### config.mk
export PLATFORM = ihp-sg13g2
export DESIGN_NAME = seg7_share_ctrl
export DESIGN_NICKNAME = d
export VERILOG_FILES = /design/src/rtl/seg7_pkg.sv /design/src/rtl/seg7_tick_gen.sv /design/src/rtl/seg7_share_ctrl.sv
export SDC_FILE = /design/constraint.sdc
export NUM_CORES = 1
export LEC_CHECK = 0
export BUFFER_PORTS_ARGS = -buffer_cell sg13g2_buf_4
export CORE_MARGIN = 22
export CORE_UTILIZATION = 34
export DETAILED_ROUTE_END_ITERATION = 10
export PLACE_DENSITY = 0.63
export SETUP_SLACK_MARGIN = 0.5
export SYNTH_ARGS = -nofsm -noshare
export SYNTH_HDL_FRONTEND = slang
export SYNTH_HIERARCHICAL = 1
export SYNTH_SLANG_ARGS = --single-unit
### constraint.sdc
create_clock -name clk -period 1.7 [get_ports clk]
set_input_delay 0.34 -clock clk [delete_from_list [all_inputs] [get_ports clk]]
set_output_delay 0.34 -clock clk [all_outputs]
set_load 0.01 [all_outputs]
### src/rtl/seg7_pkg.sv
// Shared definitions for the shared 4-digit seven-segment scan controller.
package seg7_pkg;

    localparam int         NUM_REQ    = 3;
    localparam int         MAX_DIGITS = 4;
    localparam logic [3:0] ANODE_OFF  = 4'b1111;

    typedef enum logic [1:0] {
        ST_IDLE   = 2'b00,
        ST_SCAN   = 2'b01,
        ST_SWITCH = 2'b10
    } seg7_state_e;

    typedef struct packed {
        logic       valid;
        logic [1:0] idx;
    } rr_pick_t;

    // A requested digit count of 0 still shows one digit; anything beyond
    // the physical display is limited to the number of digits fitted.
    function automatic logic [2:0] clamp_ndig(input logic [2:0] raw);
        logic [2:0] res;
        if (raw == 3'd0) begin
            res = 3'd1;
        end else if (raw > 3'(MAX_DIGITS)) begin
            res = 3'(MAX_DIGITS);
        end else begin
            res = raw;
        end
        return res;
    endfunction

    // Round-robin search beginning at the requester after 'last', so the
    // previous owner is considered last.
    function automatic rr_pick_t rr_pick(input logic [NUM_REQ-1:0] req,
                                         input logic [1:0]         last);
        rr_pick_t   res;
        logic [1:0] cand;
        res.valid = 1'b0;
        res.idx   = 2'd0;
        cand      = last;
        for (int k = 0; k < NUM_REQ; k++) begin
            cand = (cand >= 2'(NUM_REQ - 1)) ? 2'd0 : cand + 2'd1;
            if (!res.valid && req[cand]) begin
                res.valid = 1'b1;
                res.idx   = cand;
            end
        end
        return res;
    endfunction

endpackage

### src/rtl/seg7_tick_gen.sv
// Slot prescaler: a registered one-cycle tick every CLK_DIV clock cycles.
module seg7_tick_gen #(
    parameter int CLK_DIV = 25000
) (
    input  logic clk,
    input  logic rst,
    output logic tick
);

    localparam int               CNT_W    = $clog2(CLK_DIV);
    localparam logic [CNT_W-1:0] CNT_LAST = CNT_W'(CLK_DIV - 1);
    // The tick is registered, so it is raised one count early to land on
    // the CLK_DIV-th edge after reset release.
    localparam logic [CNT_W-1:0] CNT_PRE  = CNT_W'(CLK_DIV - 2);

    logic [CNT_W-1:0] cnt_r;

    // Free-running modulo-CLK_DIV counter with registered tick decode.
    always_ff @(posedge clk) begin
        if (rst) begin
            cnt_r <= {CNT_W{1'b0}};
            tick  <= 1'b0;
        end else begin
            if (cnt_r == CNT_LAST) begin
                cnt_r <= {CNT_W{1'b0}};
            end else begin
                cnt_r <= cnt_r + CNT_W'(1);
            end
            tick <= (cnt_r == CNT_PRE);
        end
    end

endmodule

### src/rtl/seg7_share_ctrl.sv
// One 4-digit multiplexed display shared round-robin between three requesters,
// with a minimum hold time per owner and a blank slot between owners.
module seg7_share_ctrl
    import seg7_pkg::*;
#(
    parameter int CLK_DIV     = 25000,
    parameter int HOLD_FRAMES = 50
) (
    input  logic        clk,
    input  logic        rst,
    input  logic [2:0]  req,
    input  logic [47:0] req_bcd,
    input  logic [8:0]  req_ndig,
    output logic [3:0]  an_scan,
    output logic [3:0]  num,
    output logic [2:0]  grant,
    output logic        busy
);

    localparam int                HOLD_W   = $clog2(HOLD_FRAMES + 1);
    localparam logic [HOLD_W-1:0] HOLD_MAX = HOLD_W'(HOLD_FRAMES);

    logic              tick_s;
    seg7_state_e       state_r;
    logic [1:0]        owner_r;
    logic [1:0]        rr_ptr_r;
    logic [2:0]        ndig_r;
    logic [1:0]        d_r;
    logic [HOLD_W-1:0] hold_cnt_r;

    rr_pick_t          pick_s;
    logic [2:0]        win_ndig_raw_s;
    logic [2:0]        win_ndig_s;
    logic [15:0]       win_bcd_s;
    logic [15:0]       own_bcd_s;
    logic [1:0]        d_next_s;
    logic              last_digit_s;
    logic              next_last_s;
    logic              own_req_s;
    logic              other_req_s;
    logic [HOLD_W-1:0] hold_inc_s;

    seg7_tick_gen #(
        .CLK_DIV (CLK_DIV)
    ) u_tick_gen (
        .clk  (clk),
        .rst  (rst),
        .tick (tick_s)
    );

    // Arbitration candidate and its digit data, ready for the next tick.
    always_comb begin
        pick_s = rr_pick(req, rr_ptr_r);
        case (pick_s.idx)
            2'd0:    begin win_ndig_raw_s = req_ndig[2:0]; win_bcd_s = req_bcd[15:0];  end
            2'd1:    begin win_ndig_raw_s = req_ndig[5:3]; win_bcd_s = req_bcd[31:16]; end
            2'd2:    begin win_ndig_raw_s = req_ndig[8:6]; win_bcd_s = req_bcd[47:32]; end
            default: begin win_ndig_raw_s = 3'd0;          win_bcd_s = 16'h0000;       end
        endcase
        win_ndig_s = clamp_ndig(win_ndig_raw_s);
    end

    // Live digit data of the current owner.
    always_comb begin
        case (owner_r)
            2'd0:    own_bcd_s = req_bcd[15:0];
            2'd1:    own_bcd_s = req_bcd[31:16];
            2'd2:    own_bcd_s = req_bcd[47:32];
            default: own_bcd_s = 16'h0000;
        endcase
    end

    // Frame position, competing requests and saturating hold increment.
    always_comb begin
        d_next_s     = d_r + 2'd1;
        last_digit_s = ({1'b0, d_r} == (ndig_r - 3'd1));
        next_last_s  = ({1'b0, d_next_s} == (ndig_r - 3'd1));
        own_req_s    = |(req & grant);
        other_req_s  = |(req & ~grant);
        if (hold_cnt_r == HOLD_MAX) begin
            hold_inc_s = hold_cnt_r;
        end else begin
            hold_inc_s = hold_cnt_r + HOLD_W'(1);
        end
    end

    // Ownership FSM and registered display outputs, advanced once per slot.
    always_ff @(posedge clk) begin
        if (rst) begin
            state_r    <= ST_IDLE;
            owner_r    <= 2'd0;
            rr_ptr_r   <= 2'd2;
            ndig_r     <= 3'd1;
            d_r        <= 2'd0;
            hold_cnt_r <= {HOLD_W{1'b0}};
            an_scan    <= ANODE_OFF;
            num        <= 4'd0;
            grant      <= 3'b000;
            busy       <= 1'b0;
        end else if (tick_s) begin
            case (state_r)
                ST_IDLE, ST_SWITCH: begin
                    if (pick_s.valid) begin
                        state_r    <= ST_SCAN;
                        owner_r    <= pick_s.idx;
                        rr_ptr_r   <= pick_s.idx;
                        ndig_r     <= win_ndig_s;
                        d_r        <= 2'd0;
                        // A one-digit owner completes its first frame right here.
                        hold_cnt_r <= (win_ndig_s == 3'd1) ? HOLD_W'(1) : {HOLD_W{1'b0}};
                        an_scan    <= 4'b1110;
                        num        <= win_bcd_s[3:0];
                        grant      <= 3'b001 << pick_s.idx;
                        busy       <= 1'b1;
                    end else begin
                        state_r <= ST_IDLE;
                        an_scan <= ANODE_OFF;
                        num     <= 4'd0;
                        grant   <= 3'b000;
                        busy    <= 1'b0;
                    end
                end
                ST_SCAN: begin
                    if (!last_digit_s) begin
                        // Mid-frame: keep scanning, request changes wait for the frame end.
                        d_r     <= d_next_s;
                        an_scan <= ~(4'b0001 << d_next_s);
                        num     <= own_bcd_s[{d_next_s, 2'b00} +: 4];
                        if (next_last_s) begin
                            hold_cnt_r <= hold_inc_s;
                        end
                    end else if (!own_req_s || ((hold_cnt_r == HOLD_MAX) && other_req_s)) begin
                        state_r <= other_req_s ? ST_SWITCH : ST_IDLE;
                        d_r     <= 2'd0;
                        an_scan <= ANODE_OFF;
                        num     <= 4'd0;
                        grant   <= 3'b000;
                        busy    <= other_req_s;
                    end else begin
                        d_r     <= 2'd0;
                        an_scan <= 4'b1110;
                        num     <= own_bcd_s[3:0];
                        if (ndig_r == 3'd1) begin
                            hold_cnt_r <= hold_inc_s;
                        end
                    end
                end
                default: begin
                    state_r <= ST_IDLE;
                    d_r     <= 2'd0;
                    an_scan <= ANODE_OFF;
                    num     <= 4'd0;
                    grant   <= 3'b000;
                    busy    <= 1'b0;
                end
            endcase
        end
    end

endmodule

**Word-level counts from Yosys, hierarchy flattened**

Cells that the tools add are included.

- $add $sub $neg: 7
- $lt $le $gt $ge: 7
- Equal/unequal tests: 19
- Shift operators: 3
- Mux-type cells: 49
- Bitwise operators: 4
- Reduce and logical (&&, ||, !) cells: 20

Operators by type and width:

| cell | count |
|---|---|
| $pmux 16 s3 | 1 |
| $mux 6 | 6 |
| $eq 15x15->1 const B | 2 |
| $mux 3 | 8 |
| $mux 2 | 8 |
| $mux 4 | 4 |
| $pmux 4 s2 | 2 |
| $shiftx 16x5->4 | 1 |
| $add 15x1->15 const B | 1 |
| $pmux 4 s3 | 1 |
| $pmux 6 s2 | 1 |
| $mux 1 | 10 |
| $lt 2x3->1 const B | 3 |
| $ne 3x3->1 const B | 3 |
| $pmux 3 s3 | 1 |
| $add 2x1->2 const B | 4 |
| $pmux 2 s2 | 2 |
| $add 6x1->6 const B | 1 |
| $and 3x3->3 | 2 |
| $bmux 1 s2 | 3 |
| $eq 2x1->1 const B | 3 |
| $eq 2x2->1 const B | 3 |
| $eq 2x3->1 | 2 |
| $eq 3x1->1 const B | 2 |
| other kinds (22) | 35 |

- Flip-flop bits (word level): 45
- Output and inout bits: 12
- Logic and storage cells: 121

**Logic depth before layout (Yosys ltp)**

Gate-level depths: netlist of run 1.

- Word-level depth: 20
- Depth in mapped cells: 9
- Mapped depth without buffers: 7

**Cells and area by module**

Netlist of run 1, hierarchy kept.

By module, submodules not included:

| module | times used | cells an instance | area an instance (µm²) | seq. area each (µm²) |
|---|---|---|---|---|
| seg7_share_ctrl | 1 | 263 | 3,849.2 | 1,371.7 |
| seg7_tick_gen | 1 | 85 | 1,560.4 | 783.8 |

**Worst setup path after synthesis of run 1**

No wires, ideal clock.

- Kind: input-to-reg
- Start: in req[2]
- End: reg hold_cnt_r[0]
- Library setup time: 0.126 ns
- Data arrival time: 1.230 ns
- Required time: 1.574 ns
- Setup slack: 0.344 ns
- Stages on the path: 8
- Path buffers: 1
- Path through: nor2b_2 -> a22oi_1 -> and3_1 -> buf_4 -> a221oi_1 -> a21oi_1 -> or3_1 -> a21oi_1

- Longest elaborated chain between the ends: 18

Ends and longest elaborated chain:

| what | line | text |
|---|---|---|
| start: declaration | seg7_share_ctrl.sv:11 | `input logic [2:0] req,` |
| $bmux 1 s2 | seg7_pkg.sv:44 | `if (!res.valid && req[cand]) begin` |
| $mux 1 (implied by the code) | seg7_pkg.sv:44 |  |
| $mux 3 | seg7_pkg.sv:44 |  |
| $logic_not 1->1 | seg7_pkg.sv:44 |  |
| $logic_and 1x1->1 | seg7_pkg.sv:44 |  |
| $mux 3 | seg7_pkg.sv:44 |  |
| $logic_not 1->1 | seg7_pkg.sv:44 |  |
| $logic_and 1x1->1 | seg7_pkg.sv:44 |  |
| (+2 left out) | -- |  |
| $pmux 3 s3 | seg7_share_ctrl.sv:54 | `case (pick_s.idx)` |
| $gt 3x3->1 | seg7_pkg.sv:25 | `end else if (raw > 3'(MAX_DIGITS)) begin` |
| $mux 3 | seg7_pkg.sv:25 |  |
| $mux 3 | seg7_pkg.sv:23 | `if (raw == 3'd0) begin` |
| $eq 3x1->1 | seg7_share_ctrl.sv:110 | `hold_cnt_r <= (win_ndig_s == 3'd1) ? HOLD_W'(1) : {HOLD_W{1'b0}};` |
| $mux 1 | seg7_share_ctrl.sv:110 |  |
| $mux 6 | seg7_share_ctrl.sv:103 | `if (pick_s.valid) begin` |
| $pmux 6 s2 | seg7_share_ctrl.sv:101 | `case (state_r)` |
| end signal: assignment | seg7_share_ctrl.sv:95 | `hold_cnt_r <= {HOLD_W{1'b0}};` |
| end signal: assignment | seg7_share_ctrl.sv:110 |  |
| end signal: assignment | seg7_share_ctrl.sv:130 | `hold_cnt_r <= hold_inc_s;` |
| end: declaration | seg7_share_ctrl.sv:29 | `logic [HOLD_W-1:0] hold_cnt_r;` |

Several ways; a longest one is shown, not always the timed one. The select of a mux whose other input is x is not followed.
A chain may end at the register's enable or synchronous reset.

**Worst setup path in the final report of run 1**

- Start: reg hold_cnt_r[0]
- End: reg hold_cnt_r[2]

- Longest elaborated chain between the ends: 6

Ends and longest elaborated chain:

| what | line | text |
|---|---|---|
| $add 6x1->6 or $eq 6x6->1 (tied branches) | seg7_share_ctrl.sv:83, seg7_share_ctrl.sv:80, seg7_share_ctrl.sv:132 |  |
| $mux 6 | seg7_share_ctrl.sv:80 | `if (hold_cnt_r == HOLD_MAX) begin` |
| $mux 6 | seg7_share_ctrl.sv:143 | `if (ndig_r == 3'd1) begin` |
| $mux 6 | seg7_share_ctrl.sv:132 | `end else if (!own_req_s \|\| ((hold_cnt_r == HOLD_MAX) && other_req_s)) begin` |
| $mux 6 | seg7_share_ctrl.sv:124 | `if (!last_digit_s) begin` |
| $pmux 6 s2 | seg7_share_ctrl.sv:101 |  |

Several ways; a longest one is shown, not always the timed one. The select of a mux whose other input is x is not followed.

==> summary.md, run 1 <==
| Metric | Value |
|---|---|
| Status | completed |
| WS Path Type | reg2reg |
| Vias in the first global route | 2985 |
| FF-to-FF path depth | 8 |
| Die H | 170 microns |
| Core area | 15700 sq um |
| Most frequent cell after synthesis | dfrbpq_1 |
| CTS Sinks | 44 |
| DRT antenna net count | 0 |
| RSZ-0062 raised after global routing | true |
| Sw Ratio | 0.163 |
| WL/cell | 24.6 microns |
| Cell breakdown of the critical path | nand2b_1 -> nor4_2 -> a22oi_1 -> a21o_1 -> a21oi_2 -> buf_1 -> mux2_1 -> a21oi_1 |
| Worst-margin pin slew | 0.318 ns |
| Worst skew pair latency | 0.23 ns |
| Commonest cells in the netlist | 44 x dfrbpq_1, 38 x nor2_1, 27 x a21oi_1, 27 x nand2_1, 25 x a22oi_1 |
| Die area | 29000 sq um |
| Worst path bufs/invs | 1 |
| Total vias in the final route | 2972 |
| Pins over their fanout limit | 0 |
| Netlist cell types | 37 |
| Vias per cell | 5.70 |
| VDD IR max | 0.00340 V |
| Reg-to-reg critical path endpoint | hold_cnt_r[2] |
| Combinational family with the most area after synthesis | simple AND/OR/NAND/NOR gates |
| Critical Path Start Type | register |
| Cts bufs inserted | 9 |
| Synth Register Bits | 44 |
| Fraction of layout cells with a size suffix above 1 | 0.313 |
| Initial antenna violation count | 0 |
| Ys flop type | dfrbpq_1 |
| Pin count of the biggest net entering global routing | 9 |
| Core Rows | 33 |
| Fin. max-slew vios | 0 |
| Crit path to | hold_cnt_r[2] |
| Top delay family on crit path | compound AO/OA/AOI/OAI gates |
| CTS Buffer Depth | 2 |
| Clk pwr share | 0.231 |
| CP Data Arrival Time | 1.42 ns |
| Post-synth top area share | 0.398 |
| DRT Pass-1 Iters | 4 |
| Worst setup EP type | register |
| Hold depth | 2 |
| Post-Route Utilization | 0.475 |
| CP max stage cell | dfrbpq_2 |
| Netlist Area Pre-Place | 5410 sq um |
| XOR/XNOR share of the synthesized area | 0.0456 |
| Synth warn | 4 |
| Worst R2R Setup Slack | 0.38 ns |
| Crit path depth | 8 |
| Worst Skew | 0.00548 ns |
| CTS Root Cell | buf_4 |
| Port buffer count | 73 |
| Final Hold Viols | 0 |
| Io pins | 74 |
| Combinational power share | 0.091 |
| Dpl hpwl | 10000 microns |
| Tot GR Track Use | 0.0594 |
| Clock edge transition at the registers on the reported setup and hold paths | 0.05 ns |
| Sequential power share | 0.678 |
| # diodes | 0 |
| Top post-synthesis cells by area | dfrbpq_1 40%, mux2_1 5.7%, nor2_1 5.1% |
| R2r startpoint | hold_cnt_r[0] |
| Layout fillers | 968 |
| Mapped Cells | 348 |
| # setup viols final | 0 |
| # Taps | 0 |
| Worst Setup SP | hold_cnt_r[0] |
| Simple-gate share of the synthesized area | 0.272 |
| Compound-Gate Fraction of Synth Area | 0.139 |
| Design Area, Final | 7460 sq um |
| Worst Path Max Fanout | 6 |
| Gp weighted congestion | 0.489 |
| LEAKAGE | 548 nW |
| Routed Wire Length | 12800 microns |
| Aggregate global routing overflow | 0 |
| Seq/Total Area, Yosys | 0.398 |
| Drt drc | 0 |
| Placed instance area | 6770 sq um |
| Worst Path Required | 1.80 ns |
| Clock tree from TritonCTS | built |
| Power Dens Cells | 275 nW/um^2 |
| MaxCap Viol Count | 0 |
| Fin crit share | 0.776 |
| Avg Inst Size Synth | 15.5 sq um |
| Type of the most critical hold path | in2reg |
| Setup TNS Final | 0 ns |
| Achievable frequency | 0.758 GHz |
| Final #Nets | 578 |
| CTS H-Tree Depth | 3 |
| First-pass GRT wire length | 19500 microns |
| Post-route minimum period | 1.32 ns |
| Initial Utilization | 0.345 |
| DRT iter0 DRCs | 174 |
| Crit-path max cell delay | 0.19 ns |
| Int Pwr | 1.72 mW |
| Mux cell area share after synthesis | 0.0852 |
| Pwr Total | 2.05 mW |
| Area growth syn-to-layout | 37.9% |
| Chip width | 170 microns |
| Rel. slew slack | 0.873 |
| Cell taking the most area after synthesis | dfrbpq_1 |
| P_sw | 0.333 mW |
[metrics by stage]
step	instances	hold slack (ns)	setup slack [ns]
floorplan	390	0.278	0.346
global placement	468	0.293	0.133
detailed placement	468	0.302	0.111
CTS	515	0.243	0.411
global route	521	0.227	0.307
finish	521	0.249	0.382
[worst reg2reg max path, stage by stage (launching register included)]
cell and delay (ns):
dfrbpq_2 0.19, nand2b_1 0.09, nor4_2 0.18, a22oi_1 0.14, a21o_1 0.16, a21oi_2 0.11, buf_1 0.11, mux2_1 0.16
a21oi_1 0.06
[per-layer routing]
layer	vias to the layer above	GRT usage	wire length (microns)
Metal3	63	0.0853	4930
Metal2	1342	0.160	7440
Metal5	-	0	11
Metal1	1565	-	-
Metal4	2	0.00110	422
[power by group through the flow]
| stage | registers (mW) | logic [mW] | clock network (mW) |
|---|---|---|---|
| floorplan | 1.40 | 0.0754 | 0 |
| global placement | 1.40 | 0.166 | 0 |
| detailed placement | 1.41 | 0.169 | 0 |
| CTS | 1.39 | 0.182 | 0.491 |
| global route | 1.39 | 0.203 | 0.529 |
| finish | 1.39 | 0.187 | 0.474 |
[what timing repair did]
action                     CTS  global route
pin swaps                   37            20
resized for setup           37            14
setup endpoints to repair   25            33
gates cloned                 0             0
hold buffers                 0             0
setup buffers               31             6
[registers in the layout (all words and copies together) (netlist names)]
name and flops:
u_tick_gen/cnt_r 15, hold_cnt_r 6, an_scan 4, num 4, grant 3, ndig_r 3, d_r 2, owner_r 2
state_r 2, busy 1, rr_ptr_r 1, u_tick_gen/tick 1
[kinds of logic after synthesis]
logic type,Yosys count
mux,21
flops,44
buf+inv,32
simple gates,158
xor+xnor,17
other cells,2
compound gates,74
[placed cells by master (no fill, tap or decap), types with 4 or more instances in the layout]
| master | instances |
|---|---|
| xnor2_1 | 14 |
| a21oi_2 | 6 |
| nand2_1 | 24 |
| nand3b_1 | 5 |
| tiehi | 44 |
| nand3_1 | 9 |
| a21o_1 | 4 |
| dfrbpq_1 | 29 |
| mux2_1 | 17 |
| or2_1 | 7 |
| nor2_2 | 19 |
| buf_2 | 11 |
| a22oi_1 | 25 |
| buf_1 | 44 |
| nand2b_1 | 14 |
| nand4_1 | 5 |
| buf_8 | 5 |
| nor4_2 | 9 |
| nand2_2 | 5 |
| mux4_1 | 4 |
| a21oi_1 | 21 |
| inv_1 | 17 |
| dfrbpq_2 | 15 |
| nor2_1 | 30 |
| nor3_1 | 9 |
| buf_4 | 85 |
| o21ai_1 | 14 |
| nor3_2 | 4 |
[how the worst min path moves through the flow]
stage / from / to / slack [ns]
after detailed placement: owner_r[1] / owner_r[1] / 0.30
after global routing: rst / ndig_r[2] / 0.23
after CTS: rst / ndig_r[2] / 0.24
final: rst / ndig_r[2] / 0.25
after floorplan: owner_r[1] / owner_r[1] / 0.28
after global placement: num[1] / num[1] / 0.29
[area by class of cell]
class / count / area, sq um / area share
inverter: 14 / 78.0 / 0.0105
multi-input combinational: 270 / 3090 / 0.414
clock buffer: 12 / 152 / 0.0204
tie: 44 / 319 / 0.0428
clock inverter: 4 / 21.8 / 0.00292
sequential: 44 / 2180 / 0.293
timing repair buffer: 133 / 1620 / 0.217
Power figures use the tool's default switching activity.
==> inputs of run 2 (changes only) <==
--- a/config.mk
+++ b/config.mk
@@ -9,7 +9,7 @@
 export CORE_MARGIN = 22
 export CORE_UTILIZATION = 34
 export DETAILED_ROUTE_END_ITERATION = 10
-export PLACE_DENSITY = 0.63
+export PLACE_DENSITY = 0.65
 export SETUP_SLACK_MARGIN = 0.5
 export SYNTH_ARGS = -nofsm -noshare
 export SYNTH_HDL_FRONTEND = slang
==> constraint.sdc (replaced) <==
create_clock -name clk -period 1.2 [get_ports clk]
set_input_delay 0.24 -clock clk [delete_from_list [all_inputs] [get_ports clk]]
set_output_delay 0.24 -clock clk [all_outputs]
set_load 0.01 [all_outputs]
==> summary.md, run 2 (same netlist as run 1, synthesis figures left out) <==
| Metric | Value |
|---|---|
| Status | finished with violations |
| Failing checks | negative setup slack |
| Achievable frequency | 0.793 GHz |
| CTS Buffer Depth | 2 |
| Cts bufs inserted | 9 |
| Vias per cell | 5.42 |
| CTS Sinks | 44 |
| Worst R2R Setup Slack | -0.06 ns |
| Reg-to-reg critical path endpoint | an_scan[3] |
| Initial Utilization | 0.345 |
| Gp weighted congestion | 0.497 |
| Worst Skew | 0.00753 ns |
| Worst skew pair latency | 0.23 ns |
| Crit-path max cell delay | 0.22 ns |
| DRT iter0 DRCs | 154 |
| Fin crit share | 1.05 |
| Die H | 170 microns |
| Pwr Total | 2.90 mW |
| LEAKAGE | 510 nW |
| Worst Path Required | 1.32 ns |
| Worst-margin pin slew | 0.256 ns |
| CTS H-Tree Depth | 3 |
| Worst Path Max Fanout | 6 |
| Final #Nets | 648 |
| WL/cell | 23.4 microns |
| Aggregate global routing overflow | 0 |
| Fin. max-slew vios | 0 |
| Sequential cell area | 2210 sq um |
| Final worst slack | -0.0604 ns |
| Pins over their fanout limit | 0 |
| Critical Path Start Type | register |
| Total vias in the final route | 3190 |
| Type of the most critical hold path | in2reg |
| Port buffer count | 73 |
| Post-route minimum period | 1.26 ns |
| CP max stage cell | dfrbpq_2 |
| Io pins | 74 |
| Commonest non-fill, non-tap cell in the layout | buf_1 |
| Commonest cells after routing, fill and taps aside | 90 x buf_1, 80 x buf_4, 44 x tiehi, 32 x dfrbpq_2, 29 x nor2_1 |
| WS Path Type | reg2reg |
| Dpl hpwl | 10600 microns |
| FF-to-FF path depth | 9 |
| First-pass GRT wire length | 21400 microns |
| Drt drc | 0 |
| Top Registers | u_tick_gen/cnt_r: 15 flops, hold_cnt_r: 6 flops |
| Cell breakdown of the critical path | nand2b_1 -> o21ai_1 -> a221oi_1 -> buf_2 -> nand2_2 -> buf_4 -> nor2_2 -> nand3_1 -> a21o_1 |
| Initial antenna violation count | 0 |
| VDD IR max | 0.00606 V |
| CTS Hold Bufs | 0 |
| Power Dens Cells | 342 nW/um^2 |
| Vias in the first global route | 3330 |
| Clock tree from TritonCTS | built |
| Worst Setup SP | d_r[1] |
| Routed Wire Length | 13800 microns |
| Area growth syn-to-layout | 56.5% |
| Layout fillers | 886 |
| Hold EP | u_tick_gen/cnt_r[1] |
| CTS Root Cell | buf_4 |
| Design Area, Final | 8470 sq um |
| Largest Register | u_tick_gen/cnt_r |
| # Taps | 0 |
| WHS | 0.168 ns |
| Pin count of the biggest net entering global routing | 9 |
| # setup viols final | 18 |
| Tot GR Track Use | 0.0650 |
| Core Rows | 33 |
| DRT Pass-1 Iters | 4 |
| Max FFs per register | 15 |
| RSZ-0062 raised after global routing | true |
| DRT antenna net count | 0 |
| Final Hold Viols | 0 |
| MaxCap Viol Count | 0 |
| Top delay family on crit path | simple AND/OR/NAND/NOR gates |
| Area of the multi-input gates | 3220 sq um |
| Hold depth | 2 |
| Rel. slew slack | 0.898 |
| R2r startpoint | d_r[1] |
| Worst path bufs/invs | 2 |
| Fraction of layout cells with a size suffix above 1 | 0.382 |
| Clock edge transition at the registers on the reported setup and hold paths | 0.05 ns |
| Placed instance area | 7440 sq um |
| Chip width | 170 microns |
| CP Data Arrival Time | 1.38 ns |
| # diodes | 0 |
| Hold path start | rst |
| Die area | 29000 sq um |
| Core area | 15700 sq um |
| Worst setup EP type | register |
run 2: cell types whose count changed in the layout (fill, tap and decap cells not counted), sizes merged:
cell,change
buf,+68
run 2: final cells by class:
cell class / instances / share of cell area
clock buffers: 10 / 0.0163
multi-input cells: 270 / 0.380
repair buffers: 203 / 0.293
flip-flops and latches: 44 / 0.261
inverters: 14 / 0.00943
tie cells: 44 / 0.0377
clock inverters: 4 / 0.00257
run 2: where the power goes:
part	switching [mW]	total [mW]	internal [mW]
logic	0.114	0.283	0.169
clock network	0.351	0.647	0.295
registers	0.00643	1.97	1.96
total	0.471	2.90	2.43
run 2: metal layers:
layer | part of all wire | vias up | global-route usage | wire (microns)
Metal3 | 0.38 | 43 | 0.0935 | 5200
Metal1 | - | 1713 | - | -
Metal5 | 0 | - | 0 | 0
Metal4 | 0.019 | 0 | 0.00110 | 264
Metal2 | 0.60 | 1434 | 0.175 | 8350
run 2: per-stage QoR:
stage / instances / TNS [ns] / setup slack [ns] / utilization
after floorplan: 390 / -0.0593 / -0.0545 / -
after global placement: 528 / -1.38 / -0.216 / 0.474
after detailed placement: 528 / -1.81 / -0.198 / 0.474
after CTS: 573 / -0.533 / -0.0575 / 0.523
after global routing: 589 / -2.76 / -0.164 / 0.540
final: 589 / -0.714 / -0.0604 / 0.540
run 2: how the worst max path moves through the flow:
stage | depth (start not counted) | slack, ns | to
after floorplan | 8 | -0.05 | hold_cnt_r[0]
after global placement | 10 | -0.22 | num[0]
after detailed placement | 10 | -0.20 | num[0]
after CTS | 8 | -0.06 | num[0]
after global routing | 8 | -0.16 | state_r[1]
final | 9 | -0.06 | an_scan[3]
run 2: what timing repair did:
action / in CTS / in global routing
pin swaps: 42 / 23
setup endpoints to repair: 53 / 53
setup buffers: 31 / 16
resized for setup: 66 / 26
==> inputs of run 3 (changes only) <==
--- a/config.mk
+++ b/config.mk
@@ -5,10 +5,12 @@
 export SDC_FILE = /design/constraint.sdc
 export NUM_CORES = 1
 export LEC_CHECK = 0
+export ABC_CLOCK_PERIOD_IN_PS = 1200
 export BUFFER_PORTS_ARGS = -buffer_cell sg13g2_buf_4
 export CORE_MARGIN = 22
 export CORE_UTILIZATION = 34
 export DETAILED_ROUTE_END_ITERATION = 10
+export GPL_ROUTABILITY_DRIVEN = 0
 export PLACE_DENSITY = 0.65
 export SETUP_SLACK_MARGIN = 0.5
 export SYNTH_ARGS = -nofsm -noshare
==> constraint.sdc (replaced) <==
create_clock -name clk -period 1.2 [get_ports clk]
set_input_delay 0.24 -clock clk [delete_from_list [all_inputs] [get_ports clk]]
set_output_delay 0.24 -clock clk [all_outputs]
set_load 0.02 [all_outputs]
==> summary.md, run 3 (same netlist as run 1, synthesis figures left out) <==
| Metric | Value |
|---|---|
| VDD IR max | 0.00609 V |
| Dpl hpwl | 10600 microns |
| Clock edge transition at the registers on the reported setup and hold paths | 0.05 ns |
| Pins over their fanout limit | 0 |
| CP Data Arrival Time | 1.39 ns |
| Worst Skew | 0.00806 ns |
| Status | finished with violations |
| Final Hold Viols | 0 |
| Top Registers | u_tick_gen/cnt_r: 15 flops, hold_cnt_r: 6 flops |
| Commonest non-fill, non-tap cell in the layout | buf_1 |
| WHS | 0.165 ns |
| # setup viols final | 20 |
| Area growth syn-to-layout | 57.2% |
| DRT antenna net count | 0 |
| Sw Ratio | 0.164 |
| Vias per cell | 5.40 |
| DRT iter0 DRCs | 143 |
| Power Dens Cells | 342 nW/um^2 |
| Die area | 29000 sq um |
| LEAKAGE | 510 nW |
| Failing checks | negative setup slack |
| Io pins | 74 |
| Max FFs per register | 15 |
| Worst Path Max Fanout | 3 |
| Sequential power share | 0.678 |
| # Taps | 0 |
| Worst-margin pin slew | 0.254 ns |
| Rel. slew slack | 0.899 |
| CTS Root Cell | buf_4 |
| Port buffer count | 73 |
| Total vias in the final route | 3165 |
| Placed cell count | 528 |
| Type of the most critical hold path | in2reg |
| Dpl ws | -0.198 ns |
| Commonest cells after routing, fill and taps aside | 88 x buf_1, 76 x buf_4, 44 x tiehi, 32 x dfrbpq_2, 28 x nor2_1 |
| CTS Sinks | 44 |
| Final cell count without fillers | 586 |
| Drt drc | 0 |
| Worst Path Required | 1.32 ns |
| Cell breakdown of the critical path | nand2b_1 -> nor4_2 -> a22oi_1 -> buf_1 -> nand3b_1 -> buf_4 -> buf_1 -> nor2_1 -> nor4_2 -> nor3_2 |
| MaxCap Viol Count | 0 |
| Tot GR Track Use | 0.0653 |
| Pin count of the biggest net entering global routing | 9 |
| CP max stage cell | dfrbpq_1 |
| Final #Nets | 645 |
| CTS Buffer Depth | 2 |
| Die H | 170 microns |
| P_sw | 0.478 mW |
| DRT Pass-1 Iters | 4 |
| Achievable frequency | 0.787 GHz |
| Clock tree from TritonCTS | built |
| Aggregate global routing overflow | 0 |
| Crit-path max cell delay | 0.18 ns |
| WL/cell | 23.5 microns |
| Chip width | 170 microns |
| Post-route minimum period | 1.27 ns |
| Core area | 15700 sq um |
| Combinational power share | 0.098 |
| Clk pwr share | 0.225 |
| Routed Wire Length | 13800 microns |
| Worst skew pair latency | 0.24 ns |
| Critical Path Start Type | register |
| Fraction of layout cells with a size suffix above 1 | 0.379 |
| Fin. max-slew vios | 0 |
| Cts bufs inserted | 9 |
| Setup TNS Final | -0.686 ns |
| Initial antenna violation count | 0 |
| Initial Utilization | 0.345 |
| Int Pwr | 2.43 mW |
| RSZ-0062 raised after global routing | true |
| Vias in the first global route | 3336 |
| CTS H-Tree Depth | 3 |
| First-pass GRT wire length | 21500 microns |
| Worst setup EP type | register |
| Core Rows | 33 |
| Final worst slack | -0.0709 ns |
| WS Path Type | reg2reg |
| Largest Register | u_tick_gen/cnt_r |
| # diodes | 0 |
| Fin crit share | 1.06 |
[run 3: cell count changes in the layout (fill, tap and decap cells not counted)]
cell and delta:
a21oi_1 +3, buf_8 -1, buf_1 -2, a21oi_2 -3, nor2_2 +1, buf_16 +3
buf_4 -4, nor2_1 -1, buf_2 +1
[run 3: per-stage QoR]
step | power, mW | instance area, sq um | util
6_report | 2.91 | 8510 | 0.542
5_1_grt | 3.01 | 8510 | 0.542
3_5_place_dp | 2.25 | 7440 | 0.474
2_1_floorplan | 2.10 | 5950 | -
3_3_place_gp | 2.25 | 7440 | 0.474
4_1_cts | 2.92 | 8230 | 0.525
[run 3: worst max-delay path, delay by kind of cell, from the launching register on]
family                 cells  cell delay, ns
buffers and inverters      3            0.28
flip-flops                 1            0.18
AO/OA/AOI/OAI              1            0.13
AND/OR/NAND/NOR            6            0.55
[run 3: power groups by stage]
stage          Clock (mW)  Combinational (mW)  Sequential (mW)
2_1_floorplan           0               0.107             1.99
3_3_place_gp            0               0.255             1.99
3_5_place_dp            0               0.260             1.99
4_1_cts             0.682               0.274             1.97
5_1_grt             0.730               0.310             1.97
6_report            0.653               0.284             1.97
[run 3: per-layer routing]
metal	vias to the layer above	wire length (microns)	global-route usage
Metal4	0	252	0.00110
Metal3	38	5200	0.0937
Metal1	1708	-	-
Metal2	1419	8340	0.176
Metal5	-	0	0
[run 3: what timing repair did]
action,in CTS,in global routing
pin swaps,42,20
setup endpoints to repair,53,53
resized for setup,67,27
setup buffers,31,13
endpoints found under the hold margin,0,0
hold buffers,0,0
[run 3: layout make-up]
class	count	area, sq um
Sequential cell	44	2210
Multi-Input combinational cell	270	3200
Clock buffer	10	138
Timing Repair Buffer	200	2530
Clock inverter	4	21.8
Inverter	14	79.8
Fill cell	884	7180
Tie cell	44	319
[run 3: path summary, 6_finish.rpt]
check	start	end	slack, ns	cells past startpoint
setup / recovery	hold_cnt_r[0]	num[3]	-0.07	10
hold / removal	rst	u_tick_gen/cnt_r[1]	0.16	2
setup reg to reg	hold_cnt_r[0]	num[3]	-0.07	10
hold reg to reg	u_tick_gen/cnt_r[0]	u_tick_gen/cnt_r[0]	0.29	1
